Note: the PDK is modified. The flow below ran on ASAP7 with modified .lib files, in which the cells' delays, pin capacitances and power were randomly rescaled. The results are therefore not those of the original ASAP7. The other PDK files (.lef, .gds, wire RC) are unchanged.

File: src/rtl/input_buffer_ctrl.sv
// Scheduler for the operand input buffer: one weight tile, then ACT_PER_W activation tiles, then the next weight.
// Latency: start->LOAD_W 1 cycle, capture->pe_start 1 cycle, accepted done->next state 1 cycle.
// Backpressure: waits in the load state with busy held high until the upstream valid arrives.
module input_buffer_ctrl #(
   parameter int ACT_PER_W = 4,
   parameter int AW        = (ACT_PER_W > 1) ? $clog2(ACT_PER_W) : 1
) (
   input  logic          i_clk,
   input  logic          i_rst,
   input  logic          i_start,
   input  logic [7:0]    i_num_w,
   input  logic          i_valid_W,
   output logic          o_ready_W,
   input  logic          i_valid_A,
   output logic          o_ready_A,
   output logic          o_busy_W,
   output logic          o_busy_A,
   output logic          o_pe_start,
   input  logic          i_pe_done,
   output logic [7:0]    o_w_idx,
   output logic [AW-1:0] o_a_idx,
   output logic          o_idle,
   output logic          o_done
);

   // Last legal activation index within one weight tile.
   localparam logic [AW-1:0] A_LAST = AW'(ACT_PER_W - 1);

   typedef enum logic [2:0] {
      S_IDLE    = 3'd0,
      S_LOAD_W  = 3'd1,
      S_LOAD_A  = 3'd2,
      S_COMPUTE = 3'd3,
      S_DONE    = 3'd4
   } state_t;

   state_t          state;
   state_t          state_nxt;

   logic [7:0]      num_w;
   logic [7:0]      w_idx;
   logic [AW-1:0]   a_idx;
   logic            pe_start_q;
   logic            done_q;
   logic            idle_q;

   logic            start_ok;
   logic            cap_w;
   logic            cap_a;
   logic            done_ok;
   logic            a_last;
   logic            w_last;
   logic [8:0]      w_next;

   // Handshake and progress qualifiers shared by the FSM and the index counters.
   always_comb begin
      start_ok = (state == S_IDLE) && i_start;
      cap_w    = (state == S_LOAD_W) && i_valid_W;
      cap_a    = (state == S_LOAD_A) && i_valid_A;
      // The pe_start cycle is the first COMPUTE cycle; a done there is stale.
      done_ok  = (state == S_COMPUTE) && !pe_start_q && i_pe_done;
      a_last   = (a_idx >= A_LAST);
      w_next   = {1'b0, w_idx} + 9'd1;
      // Widened compare so num_w never underflows.
      w_last   = (w_next >= {1'b0, num_w});
   end

   // State register.
   always_ff @(posedge i_clk) begin
      if (i_rst) begin
         state <= S_IDLE;
      end else begin
         state <= state_nxt;
      end
   end

   // Next-state decode.
   always_comb begin
      state_nxt = state;
      case (state)
         S_IDLE: begin
            if (i_start) begin
               state_nxt = (i_num_w == 8'd0) ? S_DONE : S_LOAD_W;
            end
         end
         S_LOAD_W: begin
            if (i_valid_W) begin
               state_nxt = S_LOAD_A;
            end
         end
         S_LOAD_A: begin
            if (i_valid_A) begin
               state_nxt = S_COMPUTE;
            end
         end
         S_COMPUTE: begin
            if (done_ok) begin
               if (!a_last) begin
                  state_nxt = S_LOAD_A;
               end else if (!w_last) begin
                  state_nxt = S_LOAD_W;
               end else begin
                  state_nxt = S_DONE;
               end
            end
         end
         S_DONE: begin
            state_nxt = S_IDLE;
         end
         default: begin
            state_nxt = S_IDLE;
         end
      endcase
   end

   // Combinational handshake outputs: ready by state, busy drops only on the capture edge.
   always_comb begin
      o_ready_W = (state == S_LOAD_W);
      o_ready_A = (state == S_LOAD_A);
      o_busy_W  = !cap_w;
      o_busy_A  = !cap_a;
   end

   // Job length and tile indices; cleared on start, advanced on accepted done, held otherwise.
   always_ff @(posedge i_clk) begin
      if (i_rst) begin
         num_w <= 8'd0;
         w_idx <= 8'd0;
         a_idx <= '0;
      end else if (start_ok) begin
         num_w <= i_num_w;
         w_idx <= 8'd0;
         a_idx <= '0;
      end else if (done_ok) begin
         if (!a_last) begin
            a_idx <= a_idx + 1'b1;
         end else if (!w_last) begin
            a_idx <= '0;
            w_idx <= w_next[7:0];
         end
      end
   end

   // Registered status outputs, decoded from the state being entered.
   always_ff @(posedge i_clk) begin
      if (i_rst) begin
         pe_start_q <= 1'b0;
         done_q     <= 1'b0;
         idle_q     <= 1'b1;
      end else begin
         pe_start_q <= (state_nxt == S_COMPUTE) && (state != S_COMPUTE);
         done_q     <= (state_nxt == S_DONE);
         idle_q     <= (state_nxt == S_IDLE);
      end
   end

   assign o_pe_start = pe_start_q;
   assign o_done     = done_q;
   assign o_idle     = idle_q;
   assign o_w_idx    = w_idx;
   assign o_a_idx    = a_idx;

endmodule

File: config.mk
export PLATFORM = asap7
export DESIGN_NAME = input_buffer_ctrl
export DESIGN_NICKNAME = d
export VERILOG_FILES = /design/src/rtl/input_buffer_ctrl.sv
export SDC_FILE = /design/constraint.sdc
export NUM_CORES = 1
export LEC_CHECK = 0
export BC_NLDM_LIB_FILES = /design/modified/asap7sc7p5t_AO_RVT_FF_nldm_211120.lib /design/modified/asap7sc7p5t_INVBUF_RVT_FF_nldm_220122.lib /design/modified/asap7sc7p5t_OA_RVT_FF_nldm_211120.lib /design/modified/asap7sc7p5t_SIMPLE_RVT_FF_nldm_211120.lib /design/modified/asap7sc7p5t_SEQ_RVT_FF_nldm_220123.lib
export BUFFER_PORTS_ARGS = -buffer_cell BUFx4_ASAP7_75t_R
export CORE_MARGIN = 0.75
export CORE_UTILIZATION = 58
export CORNER = BC
export CTS_CLUSTER_SIZE = 25
export DETAILED_ROUTE_END_ITERATION = 7
export PLACE_DENSITY = 0.95
export SLEW_MARGIN = 10
export SYNTH_ARGS = -nofsm -noshare
export SYNTH_HDL_FRONTEND = slang
export SYNTH_SLANG_ARGS = --single-unit
export TNS_END_PERCENT = 5
File: constraint.sdc
# times in ps, capacitances in fF
create_clock -name i_clk -period 540 [get_ports i_clk]
set_input_delay 54 -clock i_clk [delete_from_list [all_inputs] [get_ports i_clk]]
set_output_delay 54 -clock i_clk [all_outputs]
set_load 5 [all_outputs]
File: asap7_excerpts/config.mk
# Excerpt of asap7/config.mk
# A value set with ?= is a default, which the design's own settings replace.
export DONT_USE_CELLS          = *x1p*_ASAP7* *xp*_ASAP7*
export DONT_USE_CELLS          += SDF* ICG*
export PLACE_DENSITY ?= 0.60
export MIN_ROUTING_LAYER       ?= M2
export MIN_CLK_ROUTING_LAYER   ?= M4
export MAX_ROUTING_LAYER       ?= M7
File: asap7_excerpts/tech.lef
# Excerpt of asap7/lef/asap7_tech_1x_201209.lef
LAYER M2
  TYPE ROUTING ;
  DIRECTION HORIZONTAL ;
  WIDTH 0.018 ;
  PITCH 0.045 0.036 ;
END M2
LAYER M3
  TYPE ROUTING ;
  DIRECTION VERTICAL ;
  PITCH 0.036 ;
  WIDTH 0.018 ;
END M3
LAYER M4
  TYPE ROUTING ;
  DIRECTION HORIZONTAL ;
  PITCH 0.048 ;
  WIDTH 0.024 ;
END M4
LAYER M5
  TYPE ROUTING ;
  DIRECTION VERTICAL ;
  PITCH 0.048 ;
  WIDTH 0.024 ;
END M5
LAYER M6
  TYPE ROUTING ;
  DIRECTION HORIZONTAL ;
  PITCH 0.064 ;
  WIDTH 0.032 ;
END M6
LAYER M7
  TYPE ROUTING ;
  DIRECTION VERTICAL ;
  PITCH 0.064 ;
  WIDTH 0.032 ;
  TYPE ROUTING ;
  DIRECTION VERTICAL ;
END M7
# Excerpt of asap7/lef/asap7sc7p5t_28_R_1x_220121a.lef
SITE asap7sc7p5t
  CLASS CORE ;
  SIZE 0.054 BY 0.270 ;
END asap7sc7p5t
File: asap7_excerpts/setRC.tcl
# Excerpt of asap7/setRC.tcl
# Resistance in kohm and capacitance in fF, per um of wire. Final timing uses extracted values instead.
set_layer_rc -layer M2 -resistance 4.62311E-02 -capacitance 1.84542E-01
set_layer_rc -layer M3 -resistance 3.63251E-02 -capacitance 1.53955E-01
set_layer_rc -layer M4 -resistance 2.03083E-02 -capacitance 1.89434E-01
set_layer_rc -layer M5 -resistance 1.93005E-02 -capacitance 1.71593E-01
set_layer_rc -layer M6 -resistance 1.18619E-02 -capacitance 1.76146E-01
set_layer_rc -layer M7 -resistance 1.25311E-02 -capacitance 1.47030E-01
set_wire_rc -signal -resistance 3.23151E-02 -capacitance 1.73323E-01
set_wire_rc -clock -resistance 5.13971E-02 -capacitance 1.44549E-01
File: asap7_excerpts/modified/cells.lib
/* Modified .lib (not the original ASAP7 values) */
/* An excerpt, not the whole library; the values are the modified ones that the flow read. Cells:
   for some kinds of gate, the type with the most total area after synthesis of the first run. Some
   cells of the worst setup path after synthesis of the first run are included. Delay tables are
   given for some arcs of that path, cut to the rows and columns near its slews and loads. Of an
   arc's conditions, only those that set its delay on the path are kept. Further tables are
   examples, with their first few index points only. Units and nominal conditions, the same in each
   file, are given once. Everything else is left out. */
/* /design/modified/asap7sc7p5t_AO_RVT_FF_nldm_211120.lib (modified) */
library (asap7sc7p5t_AO_RVT_FF_nldm_211120) {
  delay_model : table_lookup;
  capacitive_load_unit (1,ff);
  leakage_power_unit : "1pW";
  time_unit : "1ps";
  voltage_unit : "1V";
  nom_voltage : 0.77;
  lu_table_template (delay_template_7x7_x1) {
    variable_1 : input_net_transition;
    variable_2 : total_output_net_capacitance;
  }
  cell (AO21x1_ASAP7_75t_R) {
    area : 0.08748;
    leakage_power () {
      value : 54.13;
    }
    pin (Y) {
      direction : output;
      function : "(A1 * A2) + (B)";
      max_capacitance : 46.08;
    }
    pin (A1) {
      direction : input;
      capacitance : 0.74401;
    }
    pin (A2) {
      direction : input;
      capacitance : 0.761008;
    }
    pin (B) {
      direction : input;
      capacitance : 0.761356;
    }
  }
  cell (AOI21x1_ASAP7_75t_R) {
    area : 0.11664;
    pin (Y) {
      direction : output;
      function : "(!A1 * !B) + (!A2 * !B)";
      max_capacitance : 23.04;
      timing () {
        related_pin : "B";
        timing_sense : negative_unate;
        timing_type : combinational;
        when : "(A1 * !A2)";
        cell_rise (delay_template_7x7_x1) {
          index_1 ("5, 10, 20, 40");
          index_2 ("0.36, 0.72, 1.44");
          values ( \
            "8.68856, 9.99801, 12.5008", \
            "10.626, 11.9389, 14.4706", \
            "13.3543, 15.1065, 18.2882", \
            "17.084, 19.3414, 23.5236" \
          );
        }
      }
    }
    pin (A1) {
      direction : input;
      capacitance : 1.48775;
    }
    pin (A2) {
      direction : input;
      capacitance : 1.30772;
    }
    pin (B) {
      direction : input;
      capacitance : 1.48994;
    }
  }
}
/* /design/modified/asap7sc7p5t_INVBUF_RVT_FF_nldm_220122.lib (modified) */
library (asap7sc7p5t_INVBUF_RVT_FF_nldm_211120) {
  lu_table_template (delay_template_7x7_x1) {
    variable_1 : input_net_transition;
    variable_2 : total_output_net_capacitance;
  }
  cell (BUFx5_ASAP7_75t_R) {
    area : 0.11664;
    pin (Y) {
      direction : output;
      function : "A";
      max_capacitance : 184.32;
      timing () {
        related_pin : "A";
        timing_sense : positive_unate;
        timing_type : combinational;
        cell_fall (delay_template_7x7_x1) {
          index_1 ("5, 10, 20");
          index_2 ("2.88, 5.76, 11.52");
          values ( \
            "13.8612, 15.6597, 18.6323", \
            "15.2201, 17.0266, 20.0002", \
            "18.1876, 19.9787, 22.9201" \
          );
        }
      }
    }
    pin (A) {
      direction : input;
      capacitance : 0.749088;
    }
  }
  cell (BUFx6f_ASAP7_75t_R) {
    area : 0.1458;
    leakage_power () {
      value : 357.474;
    }
    pin (Y) {
      direction : output;
      function : "A";
      max_capacitance : 184.32;
    }
    pin (A) {
      direction : input;
      capacitance : 1.43981;
    }
  }
  cell (INVx1_ASAP7_75t_R) {
    area : 0.04374;
    leakage_power () {
      value : 20.5482;
    }
    pin (Y) {
      direction : output;
      function : "!A";
      max_capacitance : 46.08;
      timing () {
        related_pin : "A";
        timing_sense : negative_unate;
        timing_type : combinational;
        cell_rise (delay_template_7x7_x1) {
          index_1 ("5, 10");
          index_2 ("0.72, 1.44");
          values ( \
            "4.73622, 6.5371", \
            "6.08402, 8.07062" \
          );
        }
      }
    }
    pin (A) {
      direction : input;
      capacitance : 0.847808;
    }
  }
}
/* /design/modified/asap7sc7p5t_OA_RVT_FF_nldm_211120.lib (modified) */
library (asap7sc7p5t_OA_RVT_FF_nldm_211120) {
  lu_table_template (delay_template_7x7_x1) {
    variable_1 : input_net_transition;
    variable_2 : total_output_net_capacitance;
  }
  power_lut_template (power_template_7x7_x1) {
    variable_1 : input_transition_time;
    variable_2 : total_output_net_capacitance;
  }
  cell (OA211x2_ASAP7_75t_R) {
    area : 0.11664;
    leakage_power () {
      value : 71.4155;
    }
    pin (Y) {
      direction : output;
      function : "(A1 * B * C) + (A2 * B * C)";
      max_capacitance : 92.16;
      timing () {
        related_pin : "B";
        timing_sense : positive_unate;
        timing_type : combinational;
        when : "(A1 * !A2 * C)";
        cell_rise (delay_template_7x7_x1) {
          index_1 ("10, 20");
          index_2 ("1.44, 2.88, 5.76");
          values ( \
            "18.9042, 21.4898, 25.7907", \
            "20.8258, 23.4118, 27.7091" \
          );
        }
      }
      internal_power () {
        related_pin : "C";
        when : "(!A1 * A2 * B)";
        rise_power (power_template_7x7_x1) {
          index_1 ("5, 10, 20");
          index_2 ("1.44, 2.88");
          values ( \
            "0.297501, 0.305279", \
            "0.294742, 0.302257", \
            "0.291318, 0.297666" \
          );
        }
      }
    }
    pin (A1) {
      direction : input;
      capacitance : 0.817161;
    }
    pin (A2) {
      direction : input;
      capacitance : 0.861333;
    }
    pin (B) {
      direction : input;
      capacitance : 0.659896;
    }
    pin (C) {
      direction : input;
      capacitance : 0.675364;
    }
  }
}
/* /design/modified/asap7sc7p5t_SIMPLE_RVT_FF_nldm_211120.lib (modified) */
library (asap7sc7p5t_SIMPLE_RVT_FF_nldm_250407) {
  lu_table_template (delay_template_7x7) {
    variable_1 : input_net_transition;
    variable_2 : total_output_net_capacitance;
  }
  power_lut_template (power_template_7x7) {
    variable_1 : input_transition_time;
    variable_2 : total_output_net_capacitance;
  }
  cell (AND2x2_ASAP7_75t_R) {
    area : 0.08748;
    cell_leakage_power : 120.634;
    leakage_power () {
      value : 120.634;
    }
    pin (Y) {
      direction : output;
      function : "(A * B)";
      max_capacitance : 92.16;
    }
    pin (A) {
      direction : input;
      capacitance : 0.667322;
    }
    pin (B) {
      direction : input;
      capacitance : 0.680873;
    }
  }
  cell (AND2x4_ASAP7_75t_R) {
    area : 0.1458;
    pin (Y) {
      direction : output;
      function : "(A * B)";
      max_capacitance : 184.32;
      timing () {
        related_pin : "B";
        timing_sense : positive_unate;
        timing_type : combinational;
        cell_rise (delay_template_7x7) {
          index_1 ("10, 20");
          index_2 ("5.76, 11.52, 23.04");
          values ( \
            "24.2978, 30.1239, 40.8299", \
            "27.7983, 33.6224, 44.3403" \
          );
        }
      }
    }
    pin (A) {
      direction : input;
      capacitance : 1.33138;
    }
    pin (B) {
      direction : input;
      capacitance : 1.28301;
    }
  }
  cell (MAJx2_ASAP7_75t_R) {
    area : 0.13122;
    cell_leakage_power : 182.689;
    leakage_power () {
      value : 182.689;
    }
    pin (Y) {
      direction : output;
      function : "(A * B) + (A * C) + (B * C)";
      max_capacitance : 92.16;
      timing () {
        related_pin : "C";
        timing_sense : positive_unate;
        timing_type : combinational;
        when : "(!A * B)";
        cell_fall (delay_template_7x7) {
          index_1 ("20, 40");
          index_2 ("2.88, 5.76");
          values ( \
            "30.4587, 35.4197", \
            "35.1877, 40.238" \
          );
        }
      }
    }
    pin (A) {
      direction : input;
      capacitance : 0.778905;
    }
    pin (B) {
      direction : input;
      capacitance : 1.47583;
    }
    pin (C) {
      direction : input;
      capacitance : 1.27093;
    }
  }
  cell (NAND2x1_ASAP7_75t_R) {
    area : 0.08748;
    cell_leakage_power : 53.3066;
    leakage_power () {
      value : 53.3066;
    }
    pin (Y) {
      direction : output;
      function : "(!A) + (!B)";
      max_capacitance : 46.08;
      timing () {
        related_pin : "A";
        timing_sense : negative_unate;
        timing_type : combinational;
        cell_rise (delay_template_7x7) {
          index_1 ("5, 10");
          index_2 ("0.72, 1.44");
          values ( \
            "8.29779, 10.4402", \
            "10.0516, 12.2068" \
          );
        }
      }
      internal_power () {
        related_pin : "B";
        rise_power (power_template_7x7) {
          index_1 ("5, 10, 20");
          index_2 ("0.72, 1.44");
          values ( \
            "0.31597, 0.345458", \
            "0.288184, 0.313767", \
            "0.27836, 0.293665" \
          );
        }
      }
    }
    pin (A) {
      direction : input;
      capacitance : 1.20846;
    }
    pin (B) {
      direction : input;
      capacitance : 1.21022;
    }
  }
  cell (NOR2x1_ASAP7_75t_R) {
    area : 0.08748;
    cell_leakage_power : 48.6253;
    leakage_power () {
      value : 48.6253;
    }
    pin (Y) {
      direction : output;
      function : "(!A * !B)";
      max_capacitance : 46.08;
      timing () {
        related_pin : "A";
        timing_sense : negative_unate;
        timing_type : combinational;
        cell_rise (delay_template_7x7) {
          index_1 ("5, 10, 20");
          index_2 ("0.72, 1.44");
          values ( \
            "6.86443, 8.7756", \
            "8.09743, 10.0696", \
            "9.68593, 12.0373" \
          );
        }
      }
    }
    pin (A) {
      direction : input;
      capacitance : 1.14391;
    }
    pin (B) {
      direction : input;
      capacitance : 1.1594;
    }
  }
  cell (OR2x2_ASAP7_75t_R) {
    area : 0.08748;
    cell_leakage_power : 68.3514;
    leakage_power () {
      value : 68.3514;
    }
    pin (Y) {
      direction : output;
      function : "(A) + (B)";
      max_capacitance : 92.16;
    }
    pin (A) {
      direction : input;
      capacitance : 0.654496;
    }
    pin (B) {
      direction : input;
      capacitance : 0.652128;
    }
  }
  cell (OR3x1_ASAP7_75t_R) {
    area : 0.08748;
    pin (Y) {
      direction : output;
      function : "(A) + (B) + (C)";
      max_capacitance : 46.08;
      timing () {
        related_pin : "C";
        timing_sense : positive_unate;
        timing_type : combinational;
        cell_fall (delay_template_7x7) {
          index_1 ("10, 20, 40");
          index_2 ("1.44, 2.88, 5.76");
          values ( \
            "28.9982, 34.321, 43.5541", \
            "31.1119, 36.4371, 45.6782", \
            "34.4061, 39.8851, 49.2569" \
          );
        }
      }
    }
    pin (A) {
      direction : input;
      capacitance : 0.745212;
    }
    pin (B) {
      direction : input;
      capacitance : 0.699033;
    }
    pin (C) {
      direction : input;
      capacitance : 0.736746;
    }
  }
  cell (XNOR2x2_ASAP7_75t_R) {
    area : 0.16038;
    cell_leakage_power : 180.607;
    leakage_power () {
      value : 180.607;
    }
    pin (Y) {
      direction : output;
      function : "(A * B) + (!A * !B)";
      max_capacitance : 92.16;
      timing () {
        related_pin : "A";
        timing_sense : non_unate;
        timing_type : combinational;
        cell_rise (delay_template_7x7) {
          index_1 ("5, 10, 20");
          index_2 ("1.44, 2.88");
          values ( \
            "23.2235, 25.763", \
            "24.5176, 27.0631", \
            "26.7824, 29.3247" \
          );
        }
      }
    }
    pin (A) {
      direction : input;
      capacitance : 1.0606;
    }
    pin (B) {
      direction : input;
      capacitance : 0.994053;
    }
  }
}
/* /design/modified/asap7sc7p5t_SEQ_RVT_FF_nldm_220123.lib (modified) */
library (asap7sc7p5t_SEQ_RVT_FF_nldm_220123) {
  lu_table_template (delay_template_7x7) {
    variable_1 : input_net_transition;
    variable_2 : total_output_net_capacitance;
  }
  power_lut_template (passive_power_template_7x1) {
    variable_1 : input_transition_time;
  }
  cell (DFFHQNx1_ASAP7_75t_R) {
    area : 0.2916;
    leakage_power () {
      value : 200.428;
    }
    pin (QN) {
      direction : output;
      function : "IQN";
      max_capacitance : 46.08;
      timing () {
        related_pin : "CLK";
        timing_sense : non_unate;
        timing_type : rising_edge;
        cell_fall (delay_template_7x7) {
          index_1 ("5, 10, 20");
          index_2 ("1.44, 2.88, 5.76");
          values ( \
            "48.673, 56.5291, 68.5787", \
            "50.7513, 58.6092, 70.6574", \
            "54.445, 62.2947, 74.3468" \
          );
        }
      }
    }
    pin (CLK) {
      direction : input;
      capacitance : 0.589871;
      internal_power () {
        when : "(!D * !QN)";
        fall_power (passive_power_template_7x1) {
          index_1 ("5, 10, 20");
          values ( \
            "1.31389, 1.30328, 1.29384" \
          );
        }
      }
    }
    pin (D) {
      direction : input;
      capacitance : 0.702125;
    }
    ff (IQN,IQNN) {
      clocked_on : "CLK";
      next_state : "!D";
    }
  }
}
The following results are with the modified .lib, not the original.
======== Yosys cells after proc, flatten, opt, wreduce, memory -nomap -nowiden ========
Cells that the tools add are included.
operators by class
  add/sub/neg operators ................... 2
  multiplexer cells ....................... 10
  order comparisons ....................... 2
  equality and inequality tests ........... 7
  bitwise logic cells ..................... 1
  reductions and logical operators ........ 15
operators by type and width
  operator                                                                  count
  3-bit two-way mux                                                         7
  3-bit one-hot mux with 4 select lines                                     1
  8-bit by 1-bit adder with 9-bit output (second input constant)            1
  3-bit by 2-bit equality test with 1-bit output (second input constant)    3
  9-bit by 8-bit >= comparator with 1-bit output                            1
  8-bit zero test                                                           1
  1-bit logical AND                                                         6
  3-bit zero test                                                           2
  2-bit two-way mux                                                         2
  3-bit by 1-bit equality test with 1-bit output (second input constant)    1
  3-bit equality test (second input constant)                               1
  1-bit zero test                                                           3
  3-bit by 2-bit inequality test with 1-bit output (second input constant)  1
  3-bit AND reduction                                                       1
  2-bit by 1-bit adder with 2-bit output (second input constant)            1
  2-bit >= comparator (second input constant)                               1
  2-bit inequality test (second input constant)                             1
  2-bit AND reduction                                                       1
  2-bit OR reduction                                                        1
  1-bit NOT                                                                 1
storage, ports and cells
  output and inout bits ................... 17
  input port bits ......................... 14
  register bits after elaboration ......... 24
  logic and storage cells ................. 44

======== Longest topological paths before layout ========
Gate-level depths: netlist of the first run.
  depth after elaboration ................. 8
  depth in mapped cells ................... 11
  depth with buffers taken out ............ 8

======== Worst setup path after synthesis of the first run ========
Ideal clock, no wire load.
  kind .................................... reg-to-reg
  start ................................... reg w_idx[3], in the netlist o_w_idx[3]
  end ..................................... reg idle_q, in the netlist o_idle
  clock period less this slack ............ 329.1 ps
  arrival ................................. 308.5 ps
  data required time ...................... 519.4 ps
  stages on the path, launching flop included .. 10
  path buffers ............................ 1
  setup slack ............................. 210.9 ps
  library setup time ...................... 20.6 ps
  path through ............................ DFFHQNx1 > OR5x1 > BUFx5 > OR3x1 > MAJx2 > AND3x2 > AOI21x1 > AND2x4 > AO221x1 > OA211x2
between the ends
  cells in the longest elaborated chain, start to end .. 7
RTL lines
  item                                            line  source
  start, declared                                 41    logic [7:0] w_idx;
  start signal, assigned                          139   w_idx <= w_next[7:0];
  8-bit by 1-bit adder with 9-bit output          63    w_next = {1'b0, w_idx} + 9'd1;
  9-bit by 8-bit >= comparator with 1-bit output  65    w_last = (w_next >= {1'b0, num_w});
  3-bit two-way mux                               100   end else if (!w_last) begin
  3-bit two-way mux                               98    if (!a_last) begin
  3-bit two-way mux                               97    if (done_ok) begin
  3-bit one-hot mux with 4 select lines           80    case (state)
  3-bit zero test                                 153   idle_q <= (state_nxt == S_IDLE);
  end signal, assigned                            153
  end, declared                                   45    logic idle_q;
Every way passes these cells.
A chain may end at the register's enable or synchronous reset.

======== Final worst setup path of the first run ========
  start ................................... reg w_idx[1], in the netlist o_w_idx[1]
  end ..................................... reg idle_q, in the netlist o_idle
Same word-level chain as after synthesis.

======== Use of the excerpt's cells after synthesis of the first run ========
cells by type
  cell type                      count  total area (µm²)
  DFFHQNx1                       23     6.707
  OA211x2                        21     2.449
  NAND2x1                        15     1.312
  INVx1                          25     1.094
  OR2x2                          9      0.787
  OR3x1                          8      0.700
  XNOR2x2                        4      0.642
  AND2x2                         6      0.525
  AO21x1                         6      0.525
  NOR2x1                         5      0.437
  AOI21x1                        3      0.350
  BUFx6f                         2      0.292
  AND2x4                         1      0.146
  MAJx2                          1      0.131
  BUFx5                          1      0.117
  types not in the excerpt (15)  38     4.184
  total                          168    20.397

======== Cell delays on the worst setup path before layout of the first run ========
Ideal clock, no wire load.
launch
  kind .................................... reg-to-reg
  clock arrival at the launching flip-flop .. 0.0 ps
arc by arc
  cell type  pins       transitions   slew at the input (ps)  fanout  load (fF)  cell delay (ps)  arrival at the output (ps)
  DFFHQNx1   CLK to QN  rise to fall  0.0                     5       4.05       59.3             59.3
  OR5x1      D to Y     fall to fall  41.1                    1       0.75       45.8             105.1
  BUFx5      A to Y     fall to fall  14.8                    10      10.09      20.7             125.8
  OR3x1      C to Y     fall to fall  13.0                    2       2.41       33.2             159.0
  MAJx2      C to Y     fall to fall  21.0                    5       4.55       33.6             192.6
  AND3x2     B to Y     fall to fall  20.3                    1       1.49       23.6             216.2
  AOI21x1    B to Y     fall to rise  10.0                    1       1.28       13.9             230.1
  AND2x4     B to Y     rise to rise  18.8                    7       7.84       29.5             259.6
  AO221x1    B2 to Y    rise to rise  21.2                    2       1.51       29.5             289.1
  OA211x2    B to Y     rise to rise  19.1                    1       0.70       19.3             308.5
at the end point
  arrival ................................. 308.5 ps
  data required time ...................... 519.4 ps
  setup slack ............................. 210.9 ps

The following results are with the modified .lib, not the original.
==> flow_summary.json, run 1 <==
{
  "setup_viol": 0,
  "slew_headroom_pct": 61.5,
  "finalHoldWorstSlack_ps": 26.1,
  "grt_util_all_layers_pct": 8.15,
  "grt_pass1_vias": 1443,
  "ys_types": 30,
  "tightest_slew_ps": 123,
  "diodes": 0,
  "critPathSlowestCell": "OR5x1",
  "final_common_cell": "BUFx4",
  "drive_gt1_share_pct": 42.3,
  "wl_m3_um": 180,
  "grt_pass1_wl_um": 605,
  "cts_tree": "done",
  "total_power_uw": 198,
  "period_share_pct": 74.8,
  "finalNetCount": 209,
  "status": "complete, no violations",
  "hold_viol": 0,
  "arrival_ps": 428,
  "die_w_um": 7.43,
  "num_io_pins": 31,
  "wl_m2_um": 136,
  "drtAntennaViolNets": 0,
  "die_h_um": 7.43,
  "syn_inst": 168,
  "post-route-drc-count": 0,
  "yosysSeqAreaShare_pct": 32.9,
  "grt_max_degree": 17,
  "fin_util_pct": 72.3,
  "start_util_pct": 61.1,
  "dieArea_um2": 55.2,
  "worst_slack_ps": 136,
  "clock-sinks": 23,
  "fin_skew_ps": 3.34,
  "min_period_ps": 404,
  "area_growth_syn_to_layout_pct": 18.3,
  "cts-root-buf": "BUFx2",
  "drtPass1Iterations": 4,
  "h-tree-depth": 1,
  "m4_length_um": 38,
  "path_class": "reg -> reg",
  "cp_max_fo": 16,
  "synthesis.area_um2": 20.4,
  "cts_hold_buf": 0,
  "crit_family": "simple AND/OR/NAND/NOR gates",
  "wl_per_cell_um": 1.55,
  "pre_cts_slack_ps": 136,
  "cp-start-kind": "register",
  "port_buffers": 30,
  "cp.required_ps": 564,
  "clock_path_buffers": 2,
  "cpPeakStageDelay_ps": 89,
  "first_iter_violations": 21,
  "viasPerCell": 6.73,
  "post-dp-hpwl_um": 291,
  "final_cell_mix": "BUFx4 (30), INVx1 (25), DFFHQNx1 (23)",
  "synth.avg_cell_area_um2": 0.121,
  "wl_um": 365,
  "ys_ff_latch": 23,
  "end_kind": "register",
  "worstSkewPairLatency_ps": 32,
  "fin_tns_setup_ps": 0,
  "crit_buf_inv": 0,
  "rsz0062_at_grt": "no",
  "syn_nets": 182,
  "overflow": 0,
  "p_leak_uw": 0.0167,
  "power_density_nw_per_um2": 8200,
  "ys_warn_count": 1,
  "cts_resized": 0,
  "slew_viol_final": 0,
  "gp_congestion": 0.546,
  "cap_viol_max_count": 0,
  "cts_buffers": 3,
  "fp.coreArea_um2": 33.4,
  "row_count": 21,
  "crit_chain": "OR5x1, OR3x1, MAJx2, AND3x2, AOI21x1, AND2x4, AO221x1, OA211x2",
  "vias": 1589,
  "min_path_type": "in -> reg",
  "path_clk_slew_ps": 28,
  "fmax_mhz": 2470,
  "cts_setup_buffers": 0,
  "peakVddDrop_mv": 3.90
}
==> Yosys cell counts <==
library cell  count  area share (%)
AND2x2            6             2.6
AND2x4            1            0.71
AND3x1            5             2.1
AND3x2            3             1.5
AO21x1            6             2.6
AO221x1           2             1.4
AO22x1            1            0.64
AO32x1            1            0.57
AOI21x1           3             1.7
BUFx2             3             1.1
BUFx3             1            0.43
BUFx4f            1            0.57
BUFx5             1            0.57
BUFx6f            2             1.4
DFFHQNx1         23              33
INVx1            25             5.4
MAJx2             1            0.64
NAND2x1          15             6.4
NOR2x1            5             2.1
NOR3x1            1            0.79
OA211x2          21              12
OA21x2            2             1.0
OAI21x1           6             3.4
OAI22x1           2             1.4
OR2x2             9             3.9
OR3x1             8             3.4
OR4x1             6             3.0
OR5x1             3             1.7
XNOR2x2           4             3.1
XOR2x2            1            0.79
==> cell type report <==
| class | instances | area [µm²] |
|---|---|---|
| Clock buffer | 3 | 0.219 |
| Clock inverter | 1 | 0.0583 |
| Fill cell | 172 | 9.24 |
| Inverter | 25 | 1.09 |
| Multi-Input combinational cell | 112 | 11.8 |
| Sequential cell | 23 | 6.71 |
| Tap cell | 42 | 1.22 |
| Timing Repair Buffer | 30 | 3.06 |
==> sequential cells by signal, indices dropped and copies added (netlist names) <==
signal / count
o_a_idx: 2
num_w: 8
o_w_idx: 8
o_pe_start: 1
o_idle: 1
o_done: 1
state: 2
==> per-stage QoR <==
step | std cells | area, µm²
final | 236 | 24.1
after detailed placement | 232 | 23.9
after global routing | 236 | 24.1
after floorplan | 168 | 20.4
after CTS | 236 | 24.1
after global placement | 232 | 23.9
==> worst reg2reg max path, delay by kind of cell, from the launching register on <==
kind	cells	stage delay (ps)
compound gates	3	70
fa+ha+maj	1	36
flops	1	89
simple gates	4	200
==> final timing paths <==
path / startpoint / to / slack (ps) / cells past startpoint
max: o_w_idx[1] / o_idle / 136 / 8
min: i_rst / state[1] / 26 / 2
max reg2reg: o_w_idx[1] / o_idle / 136 / 8
min reg2reg: num_w[0] / num_w[0] / 70 / 2
==> power by group <==
| part | internal (µW) | leakage (µW) | switching (µW) |
|---|---|---|---|
| clock network | 9.46 | 0.000199 | 22.6 |
| registers | 124 | 0.00495 | 3.62 |
| logic | 20.8 | 0.0116 | 17.7 |
==> cells by family after synthesis <==
logic type	count (synthesis)	synth area share (%)
DFF	23	32.9
xor gates and xnor gates	5	3.93
adders and majority gates	1	0.643
AOI/OAI and AO/OA	44	24.8
and+or+nand+nor	62	28.3
buffers and inverters	33	9.44
==> per-layer routing <==
metal,up-vias,global-route usage [%],part of all wire (%)
M6,0,0,0
M5,0,2.23,2.7
M4,17,2.06,10
M1,635,-,-
M3,126,16.8,49
M7,-,0,0
M2,811,18.5,37
(Power assumes the default switching activity.)
==> run 2: changes to the inputs <==
--- a/config.mk
+++ b/config.mk
@@ -5,14 +5,15 @@
 export SDC_FILE = /design/constraint.sdc
 export NUM_CORES = 1
 export LEC_CHECK = 0
+export ABC_AREA = 1
 export BC_NLDM_LIB_FILES = /design/modified/asap7sc7p5t_AO_RVT_FF_nldm_211120.lib /design/modified/asap7sc7p5t_INVBUF_RVT_FF_nldm_220122.lib /design/modified/asap7sc7p5t_OA_RVT_FF_nldm_211120.lib /design/modified/asap7sc7p5t_SIMPLE_RVT_FF_nldm_211120.lib /design/modified/asap7sc7p5t_SEQ_RVT_FF_nldm_220123.lib
 export BUFFER_PORTS_ARGS = -buffer_cell BUFx4_ASAP7_75t_R
 export CORE_MARGIN = 0.75
-export CORE_UTILIZATION = 58
+export CORE_UTILIZATION = 56
 export CORNER = BC
 export CTS_CLUSTER_SIZE = 25
 export DETAILED_ROUTE_END_ITERATION = 7
-export PLACE_DENSITY = 0.95
+export PLACE_DENSITY = 0.92
 export SLEW_MARGIN = 10
 export SYNTH_ARGS = -nofsm -noshare
 export SYNTH_HDL_FRONTEND = slang
==> constraint.sdc (replaced) <==
# times in ps, capacitances in fF
create_clock -name i_clk -period 420 [get_ports i_clk]
set_input_delay 42 -clock i_clk [delete_from_list [all_inputs] [get_ports i_clk]]
set_output_delay 42 -clock i_clk [all_outputs]
set_load 5 [all_outputs]
The following results are with the modified .lib, not the original.
==> flow_summary.json, run 2 <==
{
  "drtPass1Iterations": 2,
  "synth_top_area_share_pct": 31.3,
  "peakVddDrop_mv": 2.93,
  "rsz0062_at_grt": "no",
  "synth_comb_area_leader": "simple AND/OR/NAND/NOR gates",
  "finalNonFillerCells": 245,
  "yosys.area.top_type": "DFFHQNx1",
  "cts_tree": "done",
  "cts_resized": 0,
  "rrSetupSlack_ps": 90,
  "rr_startpoint": "o_w_idx[0]",
  "crit_family": "simple AND/OR/NAND/NOR gates",
  "synthSimpleGateAreaFrac_pct": 28.4,
  "min_period_ps": 330,
  "cts_hold_buf": 0,
  "nFillCells": 182,
  "area_growth_syn_to_layout_pct": 19.0,
  "h-tree-depth": 1,
  "cp-start-kind": "register",
  "cap_viol_max_count": 0,
  "grt_pass1_vias": 1470,
  "synth_fa_ha_area_share_pct": 0.612,
  "ys_ff_latch": 23,
  "fp.coreArea_um2": 36.6,
  "synthFlopType": "DFFHQNx1",
  "post-dp-hpwl_um": 312,
  "synthArstFlopShare_pct": 0,
  "grt_max_degree": 19,
  "synthesis.area_um2": 21.4,
  "fmax_mhz": 3030,
  "reg2reg_to": "o_w_idx[7]",
  "yosysMostFrequentCell": "INVx1",
  "synth_common_cells": "INVx1 (31), DFFHQNx1 (23), NOR2x1 (20), OA21x2 (20), OAI21x1 (15)",
  "post-route-drc-count": 0,
  "status": "complete, no violations",
  "final_cell_mix": "INVx1 (31), BUFx4 (30), DFFHQNx1 (23)",
  "setup_viol": 0,
  "end_kind": "register",
  "gp_congestion": 0.485,
  "cts_setup_buffers": 0,
  "overflow": 0,
  "period_share_pct": 78.6,
  "wl_per_cell_um": 1.48,
  "ys_warn_count": 1,
  "crit_buf_inv": 0,
  "finalNetCount": 216,
  "diodes": 0,
  "clock-sinks": 23,
  "viasPerCell": 5.98,
  "worst_slack_ps": 90.0,
  "final_common_cell": "INVx1",
  "syn_nets": 185,
  "cp_max_fo": 18,
  "synth-compound-area-share_pct": 27.2,
  "dieArea_um2": 59.1,
  "path_clk_slew_ps": 28,
  "drtAntennaViolNets": 0,
  "drive_gt1_share_pct": 37.3,
  "ys_top_cells_by_area": "DFFHQNx1 (31%), OA21x2 (9.5%), NOR2x1 (8.2%)",
  "holdPathEnd": "state[1]",
  "synth.avg_cell_area_um2": 0.125,
  "row_count": 22,
  "wl_um": 363,
  "num_io_pins": 31,
  "slew_viol_final": 0,
  "fin_util_pct": 69.7,
  "arrival_ps": 353,
  "clock_path_buffers": 2,
  "port_buffers": 30,
  "syn_inst": 171,
  "min_path_type": "in -> reg",
  "slew_headroom_pct": 72.5,
  "yosysSeqAreaShare_pct": 31.3,
  "grt_util_all_layers_pct": 8.23,
  "r2r_cells": 9,
  "synth_xor_xnor_area_share_pct": 3.06,
  "critPathSlowestCell": "DFFHQNx1",
  "p_leak_uw": 0.0166,
  "cts_buffers": 3,
  "dp.cells": 241,
  "power_density_nw_per_um2": 10400,
  "pre_cts_slack_ps": 92.7,
  "hold_viol": 0,
  "first_iter_violations": 15,
  "crit_chain": "NOR2x2, NAND2x2, NOR3x2, OAI21x1, NAND2x1, OAI21x1, NOR3x2, AOI21x1, OA21x2",
  "ys_types": 28,
  "hold_start": "i_rst",
  "worstSkewPairLatency_ps": 32,
  "fin_skew_ps": 3.01,
  "tightest_slew_ps": 87.9,
  "vias": 1464,
  "start_util_pct": 58.6,
  "die_w_um": 7.69,
  "fin_tns_setup_ps": 0,
  "die_h_um": 7.69,
  "cpPeakStageDelay_ps": 83,
  "cp.required_ps": 443,
  "cts-root-buf": "BUFx2",
  "grt_pass1_wl_um": 616,
  "hold_path_depth": 2,
  "path_class": "reg -> reg"
}
-- run 2: cell count changes after synthesis, sizes merged, moves of 6 or more --
cell / previous run / this run
OA21: 2 / 20
NOR2: 5 / 22
OA211: 21 / 4
AOI21: 3 / 12
OAI21: 6 / 15
INV: 25 / 33
OR2: 9 / 1
OR3: 8 / 0
AND3: 8 / 2
-- run 2: kinds of logic after synthesis --
group           after synthesis
xor+xnor                      4
buf+inv                      37
flops                        23
fa+ha+maj                     1
compound gates               53
simple gates                 53
-- run 2: how the worst max path moves through the flow --
stage,start,to,slack [ps],depth (start not counted)
2_1_floorplan,o_w_idx[0],o_w_idx[7],112,12
3_3_place_gp,o_w_idx[0],o_w_idx[4],98,9
6_report,o_w_idx[0],o_w_idx[7],90,9
5_1_grt,o_w_idx[0],o_w_idx[7],77,11
4_1_cts,o_w_idx[0],o_w_idx[7],95,9
3_5_place_dp,o_w_idx[0],o_w_idx[7],93,9
-- run 2: metrics by stage --
stage,hold WS (ps),area [µm²],power (µW)
after floorplan,43.0,21.4,218
after global placement,56.4,25.2,228
after detailed placement,56.4,25.2,229
after CTS,17.2,25.5,265
after global routing,16.2,25.5,270
final,17.7,25.5,264
-- run 2: layer usage --
metal | global-route usage (%) | vias to the layer above | routed length (µm)
M1 | - | 604 | -
M2 | 16.3 | 782 | 133
M3 | 18.8 | 57 | 196
M4 | 1.87 | 21 | 17
M5 | 2.43 | 0 | 14
M6 | 0 | 0 | 0
M7 | 0 | - | 0
-- run 2: cell type report --
| type | count | area [µm²] | share of cell area (%) |
|---|---|---|---|
| tap | 44 | 1.28 | 5.03 |
| clock buffer | 3 | 0.219 | 0.858 |
| multi-input combinational | 111 | 12.7 | 49.8 |
| inverter | 33 | 1.47 | 5.77 |
| clock inverter | 1 | 0.0583 | 0.229 |
| timing repair buffer | 30 | 3.06 | 12.0 |
| sequential | 23 | 6.71 | 26.3 |
-- run 2: report_power, final --
part	total, µW	internal (µW)	leakage (µW)	switching, µW
registers	163	160	0.00496	3.73
clock network	40.9	12.2	0.000199	28.7
logic	60.0	26.8	0.0114	33.2
==> run 3: changes to the inputs <==
==> constraint.sdc (replaced) <==
# times in ps, capacitances in fF
create_clock -name i_clk -period 340 [get_ports i_clk]
set_input_delay 34 -clock i_clk [delete_from_list [all_inputs] [get_ports i_clk]]
set_output_delay 34 -clock i_clk [all_outputs]
set_load 5 [all_outputs]
The following results are with the modified .lib, not the original.
==> flow_summary.json, run 3 (same netlist as run 2, synthesis figures left out) <==
{
  "slew_viol_final": 0,
  "fin_tns_setup_ps": 0,
  "clockPowerShare_pct": 15.6,
  "period_share_pct": 90.7,
  "rsz0062_at_grt": "no",
  "first_iter_violations": 21,
  "diodes": 0,
  "viasPerCell": 5.97,
  "min_path_type": "in -> reg",
  "power_density_nw_per_um2": 12700,
  "dieArea_um2": 59.1,
  "post-route-drc-count": 0,
  "drtPass1Iterations": 2,
  "worstSkewPairLatency_ps": 33,
  "port_buffers": 30,
  "vias": 1475,
  "status": "complete, no violations",
  "final_cell_mix": "INVx1 (31), BUFx4 (30), DFFHQNx1 (23)",
  "overflow": 0,
  "path_class": "reg -> reg",
  "cts_resized": 0,
  "min_period_ps": 308,
  "p_int_uw": 245,
  "cts_setup_buffers": 0,
  "cts_tree": "done",
  "crit_chain": "NOR2x1, NAND2x2, NOR3x2, OAI21x1, NAND2x1, OAI21x1, NOR3x2, XOR2x1, NOR2x1",
  "grt_pass1_vias": 1505,
  "grt_util_all_layers_pct": 8.19,
  "num_io_pins": 31,
  "row_count": 22,
  "peakVddDrop_mv": 3.32,
  "cpPeakStageDelay_ps": 67,
  "hold_viol": 0,
  "drtAntennaViolNets": 0,
  "cp-start-kind": "register",
  "die_h_um": 7.69,
  "cap_viol_max_count": 0,
  "power.share.combinational_pct": 22.6,
  "end_kind": "register",
  "cts-root-buf": "BUFx2",
  "drive_gt1_share_pct": 37.9,
  "fmax_mhz": 3240,
  "cp.required_ps": 361,
  "p_leak_uw": 0.0170,
  "die_w_um": 7.69,
  "h-tree-depth": 1,
  "final_common_cell": "INVx1",
  "slew_headroom_pct": 73.8,
  "clock_path_buffers": 2,
  "grt_pass1_wl_um": 616,
  "wl_um": 364,
  "gp_congestion": 0.486,
  "clock-sinks": 23,
  "tightest_slew_ps": 83.8,
  "cts_buffers": 3,
  "cp_max_fo": 18,
  "post-dp-hpwl_um": 314,
  "grt_max_degree": 19,
  "worst_slack_ps": 31.6,
  "setup_viol": 0,
  "critPathSlowestCell": "DFFHQNx1",
  "wl_per_cell_um": 1.47,
  "path_clk_slew_ps": 29,
  "p_sw_share_pct": 24.9,
  "arrival_ps": 329,
  "fp.coreArea_um2": 36.6,
  "cts_hold_buf": 0,
  "finalNetCount": 218,
  "start_util_pct": 58.6,
  "pre_cts_slack_ps": 32.2,
  "seqPwrFrac_pct": 61.8,
  "switchingPower_uw": 81.5,
  "fin_skew_ps": 3.57,
  "area_growth_syn_to_layout_pct": 19.8
}
[run 3: cell count changes in the layout (fill, tap and decap cells not counted), sizes merged]
cell / change
BUF: +2
[run 3: power by group through the flow]
stage               clock, µW  combinational (µW)  sequential [µW]
floorplan                   0                60.7              208
global placement            0                72.9              209
detailed placement          0                74.1              209
CTS                      51.5                74.3              202
global route             54.4                76.8              202
finish                   51.0                74.0              202
[run 3: worst max-delay path: cells and delay by family (launching register included)]
family	cells	cell delay (ps)
compound gates	2	47
xor+xnor	1	32
flops	1	67
simple gates	6	145
[run 3: path summary, 6_finish.rpt]
path | startpoint | end | slack (ps) | cells after the start
hold / removal | i_rst | o_done | 8 | 2
hold reg to reg | o_a_idx[1] | o_a_idx[1] | 65 | 2
setup reg to reg | o_w_idx[2] | o_w_idx[0] | 32 | 9
setup / recovery | o_w_idx[2] | o_w_idx[0] | 32 | 9
[run 3: per-stage QoR]
step	power (µW)	hold WS, ps	instances	area, µm²	util [%]
2_1_floorplan	269	35.0	171	21.4	-
3_3_place_gp	282	48.0	243	25.4	69.5
3_5_place_dp	283	47.9	243	25.4	69.5
4_1_cts	327	8.38	247	25.7	70.2
5_1_grt	333	7.91	247	25.7	70.2
6_report	327	7.90	247	25.7	70.2
[run 3: cell type report]
cell class / instances / area (µm²)
inverter: 33 / 1.47
multi-input combinational: 111 / 12.7
sequential: 23 / 6.71
timing repair buffer: 32 / 3.24
clock inverter: 1 / 0.0583
clock buffer: 3 / 0.219
fill: 192 / 10.9
tap: 44 / 1.28
[run 3: metal layers]
layer | wire, µm | global-route usage (%)
M2 | 128 | 15.1
M3 | 204 | 19.3
M4 | 19 | 2.51
M5 | 11 | 2.28
M6 | 0 | 0
M7 | 0 | 0
